===== src/rtl/uart_arb_pkg.sv =====
// Shared types and helpers for the uart_tx byte-stream arbiter.
package uart_arb_pkg;

    typedef enum logic [1:0] {
        IDLE       = 2'd0,
        SEND       = 2'd1,
        WAIT_START = 2'd2,
        WAIT_DONE  = 2'd3
    } state_t;

    // Bits needed to index/count v values; never 0 so it can always size a vector.
    function automatic int unsigned clog2(input int unsigned v);
        int unsigned r;
        r = 0;
        while ((32'd1 << r) < v) r++;
        return (r == 0) ? 1 : r;
    endfunction

endpackage


===== src/rtl/rr_pick.sv =====
// Combinational round-robin picker: locked owner only, else first valid from ptr upward.
module rr_pick
    import uart_arb_pkg::*;
#(
    parameter int unsigned NREQ = 2,
    parameter int unsigned PW   = clog2(NREQ)
) (
    input  logic [NREQ-1:0] req,
    input  logic [PW-1:0]   ptr,
    input  logic            lock,
    input  logic [PW-1:0]   owner,
    output logic            valid,
    output logic [PW-1:0]   index
);

    int unsigned j;

    always_comb begin
        valid = 1'b0;
        index = '0;
        j     = 0;
        if (lock) begin
            valid = req[owner];
            index = owner;
        end else begin
            for (int unsigned k = 0; k < NREQ; k++) begin
                j = 32'(ptr) + k;
                if (j >= NREQ) j = j - NREQ;
                if (!valid && req[PW'(j)]) begin
                    valid = 1'b1;
                    index = PW'(j);
                end
            end
        end
    end

endmodule


===== src/rtl/uart_tx_arbiter.sv =====
// Shares one uart_tx between NREQ byte-stream requesters with round-robin
// fairness and packet locking; sequences each byte on tx_en / tx_busy.
module uart_tx_arbiter
    import uart_arb_pkg::*;
#(
    parameter int unsigned NREQ     = 2,
    parameter int unsigned START_TO = 4
) (
    input  logic              clk,
    input  logic              reset,
    input  logic [NREQ-1:0]   req_valid,
    input  logic [8*NREQ-1:0] req_data,
    input  logic [NREQ-1:0]   req_last,
    output logic [NREQ-1:0]   req_ready,
    output logic              tx_en,
    output logic [7:0]        tx_data,
    input  logic              tx_busy,
    output logic [NREQ-1:0]   grant,
    output logic              locked,
    output logic              timeout_err,
    input  logic              clr_err
);

    localparam int unsigned PW = clog2(NREQ);
    localparam int unsigned CW = clog2(START_TO + 1);

    state_t        state;
    logic [PW-1:0] ptr;
    logic [PW-1:0] owner;
    logic [CW-1:0] cnt;
    logic          pick_valid;
    logic [PW-1:0] pick_idx;
    logic          accept;
    logic [7:0]    lane [NREQ];

    for (genvar g = 0; g < NREQ; g++) begin : g_lane
        assign lane[g] = req_data[8*g +: 8];
    end

    rr_pick #(.NREQ(NREQ), .PW(PW)) u_pick (
        .req   (req_valid),
        .ptr   (ptr),
        .lock  (locked),
        .owner (owner),
        .valid (pick_valid),
        .index (pick_idx)
    );

    assign accept = (state == IDLE) && !tx_busy && pick_valid;

    // Ready is the accept strobe itself, so at most one bit can be high.
    always_comb begin
        req_ready = '0;
        if (accept) req_ready[pick_idx] = 1'b1;
    end

    always_ff @(posedge clk or posedge reset) begin
        if (reset) begin
            state       <= IDLE;
            tx_en       <= 1'b0;
            tx_data     <= '0;
            grant       <= '0;
            locked      <= 1'b0;
            ptr         <= '0;
            owner       <= '0;
            cnt         <= '0;
            timeout_err <= 1'b0;
        end else begin
            tx_en <= 1'b0;
            if (clr_err) timeout_err <= 1'b0;
            case (state)
                IDLE: begin
                    if (accept) begin
                        tx_data <= lane[pick_idx];
                        grant   <= NREQ'(1'b1) << pick_idx;
                        owner   <= pick_idx;
                        tx_en   <= 1'b1;
                        state   <= SEND;
                        if (req_last[pick_idx]) begin
                            locked <= 1'b0;
                            ptr    <= (pick_idx == PW'(NREQ - 1)) ? '0 : pick_idx + PW'(1);
                        end else begin
                            locked <= 1'b1;
                        end
                    end
                end
                SEND: begin
                    cnt   <= '0;
                    state <= WAIT_START;
                end
                WAIT_START: begin
                    if (tx_busy) begin
                        state <= WAIT_DONE;
                    end else if (cnt == CW'(START_TO - 1)) begin
                        // Byte is considered lost; lock is kept so the packet owner retries.
                        if (!clr_err) timeout_err <= 1'b1;
                        state <= IDLE;
                        if (!locked) grant <= '0;
                    end else begin
                        cnt <= cnt + CW'(1);
                    end
                end
                WAIT_DONE: begin
                    if (!tx_busy) begin
                        state <= IDLE;
                        if (!locked) grant <= '0;
                    end
                end
                default: state <= IDLE;
            endcase
        end
    end

endmodule


===== config.mk =====
export PLATFORM = asap7
export DESIGN_NAME = uart_tx_arbiter
export DESIGN_NICKNAME = d
export VERILOG_FILES = /design/src/rtl/uart_arb_pkg.sv /design/src/rtl/rr_pick.sv /design/src/rtl/uart_tx_arbiter.sv
export SDC_FILE = /design/constraint.sdc
export NUM_CORES = 1
export LEC_CHECK = 0
export ABC_AREA = 1
export ABC_CLOCK_PERIOD_IN_PS = 170
export CAP_MARGIN = 10
export CELL_PAD_IN_SITES_DETAIL_PLACEMENT = 0
export CELL_PAD_IN_SITES_GLOBAL_PLACEMENT = 1
export CORE_ASPECT_RATIO = 0.75
export CORE_MARGIN = 2
export CORE_UTILIZATION = 43
export CORNER = BC
export CTS_BUF_LIST = BUFx4_ASAP7_75t_R BUFx8_ASAP7_75t_R BUFx16f_ASAP7_75t_R
export DETAILED_ROUTE_END_ITERATION = 7
export DONT_BUFFER_PORTS = 1
export PLACE_DENSITY = 0.73
export SETUP_SLACK_MARGIN = 15.0
export SYNTH_ARGS = -nofsm -noshare
export SYNTH_HDL_FRONTEND = slang
export SYNTH_SLANG_ARGS = --single-unit
export TNS_END_PERCENT = 20

===== constraint.sdc =====
# times in ps, capacitances in fF
create_clock -name clk -period 170 [get_ports clk]
set_input_delay 17 -clock clk [delete_from_list [all_inputs] [get_ports clk]]
set_output_delay 17 -clock clk [all_outputs]
set_load 1 [all_outputs]

# --- Yosys cells after proc, flatten, opt, wreduce, memory -nomap -nowiden ---
# Index checks and enable logic that the tools add are counted.
# W data, S select, Z words.
word_totals:
  output_inout_bits: 15
  in_bits: 24
  register_bits: 20
  elab_cells: 96
op_classes:
  eq_ne: 10
  order_cmp: 8
  n_bitwise: 1
  add_sub_neg: 5
  reduce_logical: 14
  n_mux: 48
  shifts: 1
ops:
  columns: ["cell", "count"]
  rows:
  - ["$mux W1", 29]
  - ["$mux W8", 3]
  - ["$mux W2", 10]
  - ["$ne A2 B2 Y1 const B", 5]
  - ["$reduce_and A3 Y1", 3]
  - ["$lt A1 B2 Y1 const B", 4]
  - ["$pmux W2 S4", 1]
  - ["$mux W3", 2]
  - ["$pmux W2 S3", 1]
  - ["$pmux W3 S2", 1]
  - ["$reduce_and A5 Y1", 1]
  - ["$eq A2 B2 Y1 const B", 2]
  - ["$ge A2 B2 Y1 const B", 2]
  - ["$logic_and A1 B1 Y1", 4]
  - ["$add A3 B1 Y3 const B", 1]
  - ["$eq A3 B2 Y1 const B", 1]
  - ["$ne A3 B3 Y1 const B", 1]
  - ["$reduce_bool A3 Y1", 1]
  - ["$add A1 B1 Y2 const B", 1]
  - ["$eq A2 B1 Y1 const B", 1]
  - ["$ge A1 B2 Y1 const B", 1]
  - ["$logic_not A1 Y1", 2]
  - ["$logic_not A2 Y1", 1]
  - ["$not A1 Y2", 1]
  - ["7 further kinds", 8]

# --- Longest topological paths before layout ---
# Gate-level depths: netlist of run 1.
logic_depth:
  depth_word: 16
  depth_mapped: 7
  depth_no_buf: 7

# --- Modules after synthesis ---
# From an unflattened synthesis of run 1, not the netlist that was laid out.
hier_totals:
  hier_cells: 143
  area_unflattened_um2: 18.327
by_module_without_submodules:
  columns: ["mod", "cells_each", "seq_area_each_um2", "instances", "area_per_inst_um2"]
  rows:
  - ["uart_tx_arbiter", 133, 7.582, 1, 17.423]
  - ["rr_pick", 10, 0.000, 1, 0.904]

# --- Worst setup path before layout of run 1 ---
# OpenSTA, ideal clock, no wires.
synth_timing:
  path_type: "register -> register"
  from: "register state[1]"
  to: "register cnt[1]"
  n_path_buf: 0
  path_stages_with_launch: 7
  synth_period_minus_slack_ps: 164.0
  arrival_ps: 149.0
  t_required_ps: 155.0
  setup_ps: 15.0
  slack_ps: 6.0
  cell_sequence: "DFFASRHQNx1 INVx3 NAND2x2 NOR2x1 AO21x1 AND2x2 NOR2x1"
synth_via:
  elab_chain_cells: 3
  elab_cells_between_ends: 7
  classes_between: "eq/ne: 4; mux: 1; reduce/logical: 2"
synth_rtl:
  columns: ["element", "line", "source"]
  rows:
  - ["from (decl)", "uart_tx_arbiter.sv:27", "state_t state;"]
  - ["from (signal assigned)", "uart_tx_arbiter.sv:59", "state <= IDLE;"]
  - ["from (signal assigned)", "uart_tx_arbiter.sv:78", "state <= SEND;"]
  - ["from (signal assigned)", "uart_tx_arbiter.sv:89", "state <= WAIT_START;"]
  - ["$eq A2 B2 Y1 / $eq A2 B1 Y1 (equally long branches)", "uart_tx_arbiter.sv:71", "case (state)"]
  - ["$ne A2 B2 Y1 (no line) / $reduce_bool A2 Y1 (equally long branches)", null, null]
  - ["$reduce_and A3 Y1 (no line)", null, null]
  - ["to (signal assigned)", "uart_tx_arbiter.sv:100", "cnt <= cnt + CW'(1);"]
  - ["to (decl)", "uart_tx_arbiter.sv:30", "logic [CW-1:0] cnt;"]
# Several ways; a longest one is shown, not always the timed one.
# A chain may end at the register's enable or synchronous reset.

# --- Worst setup path after layout of run 1 ---
layout_timing:
  from: "register locked"
  to: "output port req_ready[0]"
layout_via:
  elab_chain_cells: 6
  elab_cells_between_ends: 9
  classes_between: "order compare: 2; mux: 5; reduce/logical: 2"
layout_rtl:
  columns: ["element", "line", "source"]
  rows:
  - ["from (decl)", "uart_tx_arbiter.sv:19", "output logic locked,"]
  - ["from (signal assigned)", "uart_tx_arbiter.sv:63", "locked <= 1'b0;"]
  - ["from (signal assigned)", "uart_tx_arbiter.sv:80", "locked <= 1'b0;"]
  - ["from (signal assigned)", "uart_tx_arbiter.sv:83", "locked <= 1'b1;"]
  - ["$mux W1", "rr_pick.sv:22", "if (lock) begin"]
  - ["$lt A1 B2 Y1 (not written as such) / $ge A1 B1 Y1 (equally long branches)", "uart_tx_arbiter.sv:54", "if (accept) req_ready[pick_idx] = 1'b1;"]
  - ["$logic_and A1 B1 Y1 (not written as such)", "uart_tx_arbiter.sv:54", null]
  - ["$mux W1 (not written as such)", "uart_tx_arbiter.sv:54", null]
  - ["$demux W1 S1", "uart_tx_arbiter.sv:54", null]
  - ["$mux W2 *", "uart_tx_arbiter.sv:54", null]
  - ["to (decl)", "uart_tx_arbiter.sv:14", "output logic [NREQ-1:0] req_ready,"]
# Every way passes the cells marked *; elsewhere a longest branch is shown, timed or not.

==> flow_summary.ini, run 1 <==
[clock_tree]
cts_tree = built
clk_latency_ps = 39
cts_buffers = 3
cts_sinks = 20
cts.clk_slew.worst_paths_ps = 17
htree_levels = 1
clockBufferDepth = 2
clockRootBuffer = BUFx4

[critical_path]
crit_type = reg -> out
r2r_start = locked$_DFFE_PP0P_
arrival_ps = 155
critical_path_required_ps = 153
r2r_cells = 8
worstReg2RegEnd = tx_data[2]$_DFFE_PP0P_
r2r_setup_slack_ps = -1
cp-end-kind = primary output
start_kind = flop
worstPathMaxFanout = 6

[sta]
rsz0062_at_grt = true
finalClockSkew_ps = 1.94
hold_ws_ps = 1.25
slew_viol_final = 0
tightest_slew_ps = 129
relSlewSlack_pct = 59.7
fin_crit_ps = 172
fin_setup_tns_ps = -5.01
fin_ws_ps = -2.30
setup_violations = 4
hold_viol_final = 0
post-route-period-util_pct = 101
fmax_ghz = 5.80

[global_route]
first_global_vias = 1281
grtUsageTotal_pct = 4.26
grt_max_degree = 21
grt_first_pass_wirelength_um = 612
grt_overflow_total = 0

[finish]
layout_common_cells = BUFx2, INVx1, NAND2x1, DFFASRHQNx1, TIEHIx1
final_common_cell = BUFx2
final_cell_area_um2 = 25.2
area_growth_pct = 33.8
final_core_util_pct = 61.8
num_antenna_cells = 0
nets = 239
drive_above_1_share_pct = 33.6

[yosys]
ys_seq_area_share_pct = 40.2
synth_cell_types = 19
synth_comb_area_leader = simple AND/OR/NAND/NOR gates
synth_compound_area_share_pct = 19.2
yosysWarnings = 1
netlist_area_um2 = 18.9
netlist_instances = 147
synth_adder_area_share_pct = 0
synthSimpleGateAreaFrac_pct = 28.2
syn_area_per_cell_um2 = 0.128
post_synth_xor_area_fraction_pct = 0
ys_ff_latch = 20

[routing]
drt-total-wl_um = 389
vias = 1368
drt_iter0_markers = 22
routed_via_density = 5.39
drtAntennaViolNets = 0
wl_per_cell_um = 1.53
drcViolationCount = 0
firstDrtPassIters = 2

[place]
dp_hpwl_um = 298
numPortBuffers = 0
place.gp.congestion = 0.523
place_area_um2 = 21.2

[run]
cap_violations = 0

[die]
start_util_pct = 46.2
die_h_um = 9.73
core_region_area_um2 = 40.8
std_cell_rows = 20
die_w_um = 11.6
die-area_um2 = 113
ioPinCount = 39

[hold_path]
worstHoldStart = req_data[13]
min_to = tx_data[5]$_DFFE_PP0P_
hold_class = in -> reg
min_path_cells = 4

[pwr]
power_density_mw_per_mm2 = 44500
vdd_drop_max_mv = 11.4
p_leak_nw = 13.4

[outcome]
status = complete, but fails checks
violations = negative setup slack
power by group:
group	internal [mW]	switching, mW	total, mW
logic	0.291	0.387	0.679
clock network	0.0688	0.0563	0.125
registers	0.271	0.0464	0.318
stage by stage:
step,worst slack (ps),total power [mW],cells
after floorplan,10.7,0.824,166
after global placement,9.54,0.887,209
after detailed placement,8.76,0.896,209
after CTS,-2.76,1.10,246
after global routing,-8.59,1.17,254
final,-2.30,1.12,254
timing repair:
item                       CTS  global route
cloned                       0             0
hold buffers                28             2
setup endpoints to repair   13            17
gates resized for setup     11             1
setup buffers                5             6
hold endpoints to repair    34             2
pin swaps                    8             4
cell usage after synthesis (all sizes together):
| cell type | number | area (µm²) |
|---|---|---|
| AND2 | 4 | 0.408 |
| AO21 | 8 | 0.700 |
| AOI21 | 8 | 0.933 |
| BUF | 5 | 0.729 |
| DFFASRHQN | 20 | 7.58 |
| INV | 34 | 1.56 |
| NAND2 | 27 | 2.48 |
| NAND3 | 3 | 0.612 |
| NOR2 | 18 | 1.63 |
| OAI21 | 17 | 1.98 |
| OR3 | 1 | 0.0875 |
| OR4 | 1 | 0.102 |
| TIEHI | 1 | 0.0437 |
per-layer routing:
metal / up-vias / GRT usage, % / wire [µm]
M1: 552 / - / -
M2: 724 / 8.84 / 152
M3: 73 / 7.20 / 165
M4: 19 / 3.06 / 50
M5: 0 / 2.10 / 20
M6: 0 / 0 / 0
M7: - / 0 / 0
kinds of logic (layout without fill, tap and decap cells):
| group | after synthesis | in the layout |
|---|---|---|
| flops | 20 | 20 |
| compound gates | 33 | 33 |
| simple gates | 54 | 54 |
| other cells | 1 | 20 |
| buf+inv | 39 | 87 |
flip-flops by register name, indices dropped and copies added (netlist names):
signal       cells
tx_en            1
owner            1
grant            2
locked           1
timeout_err      1
ptr              1
state            2
tx_data          8
cnt              3
worst max-delay path, stage by stage (launching register included):
cell         delay (ps)
DFFASRHQNx1          44
BUFx6f               17
AND2x4               14
AOI21x1               8
BUFx6f               16
NAND2x2              10
INVx2                 6
final cells by class:
cell class              instances  area [µm²]
flip-flops and latches         20        7.58
repair buffers                 49        4.29
inverters                      34        1.65
fillers                       224        15.6
tie cells                      20       0.875
clock buffers                   4       0.481
well taps                      40        1.17
multi-input cells              87        9.19
worst max path at each step:
stage | startpoint | to | slack, ps
6_report | locked$_DFFE_PP0P_ | req_ready[0] | -2
5_1_grt | locked$_DFFE_PP0P_ | req_ready[0] | -9
4_1_cts | locked$_DFFE_PP0P_ | req_ready[0] | -3
3_5_place_dp | state[0]$_DFFE_PP0P_ | cnt[1]$_DFFE_PP0P_ | 9
3_3_place_gp | locked$_DFFE_PP0P_ | tx_data[7]$_DFFE_PP0P_ | 10
2_1_floorplan | state[1]$_DFFE_PP0P_ | cnt[1]$_DFFE_PP0P_ | 11
Note: power is estimated with default switching activity, not from simulation.
==> run 2, diff against run 1 <==
- ABC_CLOCK_PERIOD_IN_PS: 170 -> 160
- CAP_MARGIN: 10 -> 20
- CORE_ASPECT_RATIO: 0.75 -> default
- CORE_UTILIZATION: 43 -> 48
- PLACE_DENSITY: 0.73 -> 0.78
- clock period: 170 -> 160 ps (I/O delays scaled with it)
==> flow_summary.ini, run 2 (synthesized netlist as in run 1, its figures left out) <==
[outcome]
status = complete, but fails checks
violations = negative hold slack, negative setup slack

[hold_path]
hold_class = in -> reg
worstHoldStart = req_valid[1]

[sta]
hold_ws_ps = -0.642
rsz0062_at_grt = true
tightest_slew_ps = 126
fin_crit_ps = 178
finalClockSkew_ps = 2.23
fin_setup_tns_ps = -53.8
hold_viol_final = 1
setup_violations = 9
slew_viol_final = 0
relSlewSlack_pct = 60.7
fmax_ghz = 5.61
post-route-period-util_pct = 111
fin_ws_ps = -18.4

[pwr]
p_leak_nw = 13.8
vdd_drop_max_mv = 12.9
power_density_mw_per_mm2 = 47200
power_mw = 1.21

[routing]
firstDrtPassIters = 3
drtAntennaViolNets = 0
drt_iter0_markers = 12
drcViolationCount = 0
vias = 1374
wl_per_cell_um = 1.54
routed_via_density = 5.26
drt-total-wl_um = 403

[finish]
largest_register_ffs = 8
drive_above_1_share_pct = 35.0
layout.cells.non_filler = 261
final_core_util_pct = 69.7
top_register = tx_data
biggestRegsByFlops = tx_data: 8 flops, cnt: 3 flops
area_growth_pct = 36.3
layout_common_cells = BUFx2, INVx1, NAND2x1, DFFASRHQNx1, TIEHIx1
num_antenna_cells = 0
fill_cells = 195
nets = 242
final_common_cell = BUFx2

[place]
dp_hpwl_um = 303
placedCellCount = 216
numPortBuffers = 0
place.gp.congestion = 0.536

[critical_path]
r2r_start = locked$_DFFE_PP0P_
arrival_ps = 162
worstPathMaxFanout = 4
cpPeakStageDelay_ps = 48
worstPathCellList = BUFx6f > AND2x4 > AOI21x1 > BUFx3 > NAND2x2 > INVx2
startpoint = locked$_DFFE_PP0P_
critical_path_required_ps = 144
slowest_stage = DFFASRHQNx1
start_kind = flop
cp-end-kind = primary output
crit_type = reg -> out
r2r_setup_slack_ps = -5

[die]
die_h_um = 10.3
core_region_area_um2 = 36.9
die_w_um = 10.3
start_util_pct = 51.1
ioPinCount = 39
std_cell_rows = 22
die-area_um2 = 105

[clock_tree]
cts_hold_buffers = 31
cts_sinks = 20
cts.clk_slew.worst_paths_ps = 18
clockBufferDepth = 2
clk_latency_ps = 39
htree_levels = 1
cts_buffers = 3
cts_tree = built
clockRootBuffer = BUFx4

[global_route]
grt_overflow_total = 0
first_global_vias = 1425
grt_max_degree = 21
grt_first_pass_wirelength_um = 672
grtUsageTotal_pct = 4.82

[run]
cap_violations = 0
## run 2: power by group
group | total, mW | switching, mW | internal [mW]
Combinational | 0.754 | 0.408 | 0.346
Clock | 0.111 | 0.0628 | 0.0485
Sequential | 0.349 | 0.0607 | 0.288
## run 2: timing repair
item	4_1_cts	5_1_grt
endpoints found under the setup margin	19	20
setup buffers	6	3
gates cloned	1	0
pin swaps	6	5
gates resized for setup	8	3
endpoints found under the hold margin	34	1
## run 2: final timing paths
kind / cells after the start / to
min in group asynchronous: 2 / cnt[2]$_DFFE_PP0P_
min: 3 / tx_en$_DFF_PP0_
max reg2reg: 8 / tx_data[0]$_DFFE_PP0P_
min reg2reg: 1 / tx_data[3]$_DFFE_PP0P_
max in group asynchronous: 2 / tx_data[7]$_DFFE_PP0P_
max: 6 / req_ready[0]
## run 2: through the flow
step / setup slack, ps / area, µm²
after floorplan: 2.11 / 19.8
after global placement: 0.757 / 21.6
after detailed placement: -4.84 / 21.6
after CTS: -19.1 / 25.3
after global routing: -24.3 / 25.7
final: -18.4 / 25.7
## run 2: critical path, delay by kind of cell (launching register included)
kind,cells,cell delay [ps]
buffers and inverters,3,43
and+or+nand+nor,2,21
AOI/OAI and AO/OA,1,10
DFF,1,48
## run 2: layer usage
layer | share of wire, % | routed length, µm | up-vias | GRT usage, %
M3 | 46 | 187 | 64 | 9.20
M7 | 0 | 0 | - | 0
M1 | - | - | 558 | -
M5 | 5.5 | 22 | 0 | 2.02
M2 | 35 | 143 | 726 | 9.30
M4 | 12 | 50 | 26 | 3.16
M6 | 0 | 0 | 0 | 0
## run 2: cell type report
| type | count | area, µm² | share of cell area [%] |
|---|---|---|---|
| clock buffer | 3 | 0.306 | 1.19 |
| clock inverter | 1 | 0.0729 | 0.284 |
| inverter | 34 | 1.60 | 6.24 |
| multi-input combinational | 87 | 9.24 | 36.0 |
| sequential | 20 | 7.58 | 29.5 |
| tap | 44 | 1.28 | 4.99 |
| tie | 20 | 0.875 | 3.40 |
| timing repair buffer | 52 | 4.74 | 18.4 |
==> run 3, diff against run 2 <==
- ABC_AREA: 1 -> default
- CORE_ASPECT_RATIO: default -> 1.25
- CORE_UTILIZATION: 48 -> 25
- PLACE_DENSITY: 0.78 -> 0.45
==> flow_summary.ini, run 3 <==
[clock_tree]
clockBufferDepth = 2
cts.clk_slew.worst_paths_ps = 18
clockRootBuffer = BUFx4
clk_latency_ps = 39
htree_levels = 1
cts_buffers = 3
cts_tree = built
cts_sinks = 20

[critical_path]
worstPathCellList = AND2x2 > AO211x2 > BUFx6f > AND3x4
cp-end-kind = primary output
worstPathMaxFanout = 4
arrival_ps = 163
slowest_stage = DFFASRHQNx1
critPathTopFamily = flip-flops
critical_path_required_ps = 144
start_kind = flop
crit_buf_inv = 1
crit_type = reg -> out
cpPeakStageDelay_ps = 51

[routing]
routed_via_density = 5.16
vias = 1322
drt_iter0_markers = 10
drtAntennaViolNets = 0
firstDrtPassIters = 3
wl_per_cell_um = 1.75
drcViolationCount = 0
drt-total-wl_um = 449

[global_route]
grt_first_pass_wirelength_um = 696
use_m2_pct = 6.27
m4_usage_pct = 1.55
grt_max_degree = 21
grt-busiest-layer = M3
grt_use_m3_pct = 7.39
grtUsageTotal_pct = 3.49
first_global_vias = 1343
grt_overflow_total = 0

[finish]
largest_register_ffs = 8
biggestRegsByFlops = tx_data: 8 flops, cnt: 3 flops
top_register = tx_data
fill_cells = 339
num_antenna_cells = 0
final_core_util_pct = 36.2
multi_input_area_um2 = 8.78
final_cell_area_um2 = 24.9
nets = 213
final_common_cell = BUFx2
layout_common_cells = BUFx2, DFFASRHQNx1, TIEHIx1, INVx1, AND2x2
seq_area_um2 = 7.58
area_growth_pct = 38.7
drive_above_1_share_pct = 46.8

[die]
std_cell_rows = 34
die-area_um2 = 156
die_h_um = 13.5
start_util_pct = 26.1
die_w_um = 11.6
ioPinCount = 39
core_region_area_um2 = 68.9

[pwr]
p_sw_uw = 447
pwr-share-comb_pct = 60.2
vdd_drop_max_mv = 6.06
swShare_pct = 37.7
p_int_uw = 741
seqPwrFrac_pct = 28.5
p_clk_share_pct = 11.3
power_mw = 1.19
power_density_mw_per_mm2 = 47700
p_leak_nw = 11.9

[sta]
tightest_slew_ps = 127
hold_ws_ps = 2.13
relSlewSlack_pct = 60.2
post-route-period-util_pct = 112
setup_violations = 15
rsz0062_at_grt = true
fmax_ghz = 5.60
hold_viol_final = 0
fin_setup_tns_ps = -188
finalClockSkew_ps = 1.97
fin_crit_ps = 178
fin_ws_ps = -18.5
slew_viol_final = 0

[yosys]
synth_ff_type = DFFASRHQNx1
syn_area_per_cell_um2 = 0.146
synth.largest_area_cell = DFFASRHQNx1
synth.area.top_cells = DFFASRHQNx1, OA31x2, AND2x2, AO21x1, INVx1
synthArstFlopShare_pct = 100
netlist_area_um2 = 18.0
ys_seq_area_share_pct = 42.2
ys_ff_latch = 20
netlist_instances = 123
synth.top_cell.area_share_pct = 42.2
ys_top_cells_by_count = DFFASRHQNx1, INVx1, AND2x2
synth_cell_types = 29
yosysWarnings = 1

[outcome]
violations = negative setup slack
status = complete, but fails checks

[place]
dp_hpwl_um = 340
place_area_um2 = 21.6
place.gp.congestion = 0.540
numPortBuffers = 0

[hold_path]
hold_class = in -> reg

[run]
cap_violations = 0
run 3: cell count changes in the layout (fill, tap and decap cells not counted), moves of 4 or more:
cell     change
NAND2x1     -18
AND2x2      +16
OAI21x1     -14
NOR2x1      -12
INVx1        -8
OA31x2       +8
AO21x1       +5
BUFx2        -5
BUFx3        +5
BUFx6f       -5
INVx2        -4
run 3: cell type report:
type / count / area share (%)
tie: 20 / 3.51
multi-input combinational: 74 / 35.2
tap: 68 / 7.96
clock buffer: 4 / 1.93
sequential: 20 / 30.4
timing repair buffer: 48 / 16.9
inverter: 22 / 4.10
run 3: worst register-to-register path, stage delays in order, from the launching register on:
cell and delay [ps]:
DFFASRHQNx1 51, AND2x2 22, AO211x2 20, BUFx6f 15, BUFx6f 15, AO32x1 29
OAI22x1 12
run 3: timing repair:
action | in CTS | in global routing
setup buffers | 7 | 0
endpoints found under the setup margin | 16 | 18
resized for setup | 7 | 0
hold endpoints to repair | 33 | 0
pin swaps | 13 | 5
hold buffers | 26 | 0
run 3: power groups by stage:
stage                     Combinational (mW)  Sequential (mW)  Clock [mW]
final                                  0.715            0.338       0.135
after global routing                   0.751            0.342       0.144
after CTS                              0.723            0.339       0.138
after detailed placement               0.627            0.346           0
after global placement                 0.623            0.347           0
after floorplan                        0.495            0.356           0
run 3: layer usage:
| layer | routed length, µm | vias to the layer above |
|---|---|---|
| M7 | 0 | - |
| M1 | - | 520 |
| M5 | 39 | 0 |
| M6 | 0 | 0 |
| M3 | 222 | 61 |
| M2 | 154 | 715 |
| M4 | 34 | 26 |
run 3: path summary, 6_finish.rpt:
check,from,end,slack (ps),depth (start not counted)
max in group asynchronous,reset,owner$_DFFE_PP0P_,134,2
setup / recovery,owner$_DFFE_PP0P_,req_ready[0],-18,4
hold reg to reg,grant[1]$_DFFE_PP0P_,grant[1]$_DFFE_PP0P_,40,1
min in group asynchronous,reset,timeout_err$_DFF_PP0_,6,2
hold / removal,clr_err,timeout_err$_DFF_PP0_,2,4
setup reg to reg,owner$_DFFE_PP0P_,grant[0]$_DFFE_PP0P_,-15,6
run 3: kinds of logic after synthesis:
| group | after synthesis | synth area share [%] |
|---|---|---|
| buf+inv | 28 | 9.33 |
| simple gates | 37 | 18.9 |
| flops | 20 | 42.2 |
| other cells | 1 | 0.244 |
| compound gates | 37 | 29.3 |
run 3: stage by stage:
stage,worst slack [ps],cells
final,-18.5,256
after global routing,-23.1,256
after CTS,-19.8,256
after detailed placement,-3.58,219
after global placement,-2.42,219
after floorplan,-1.34,142
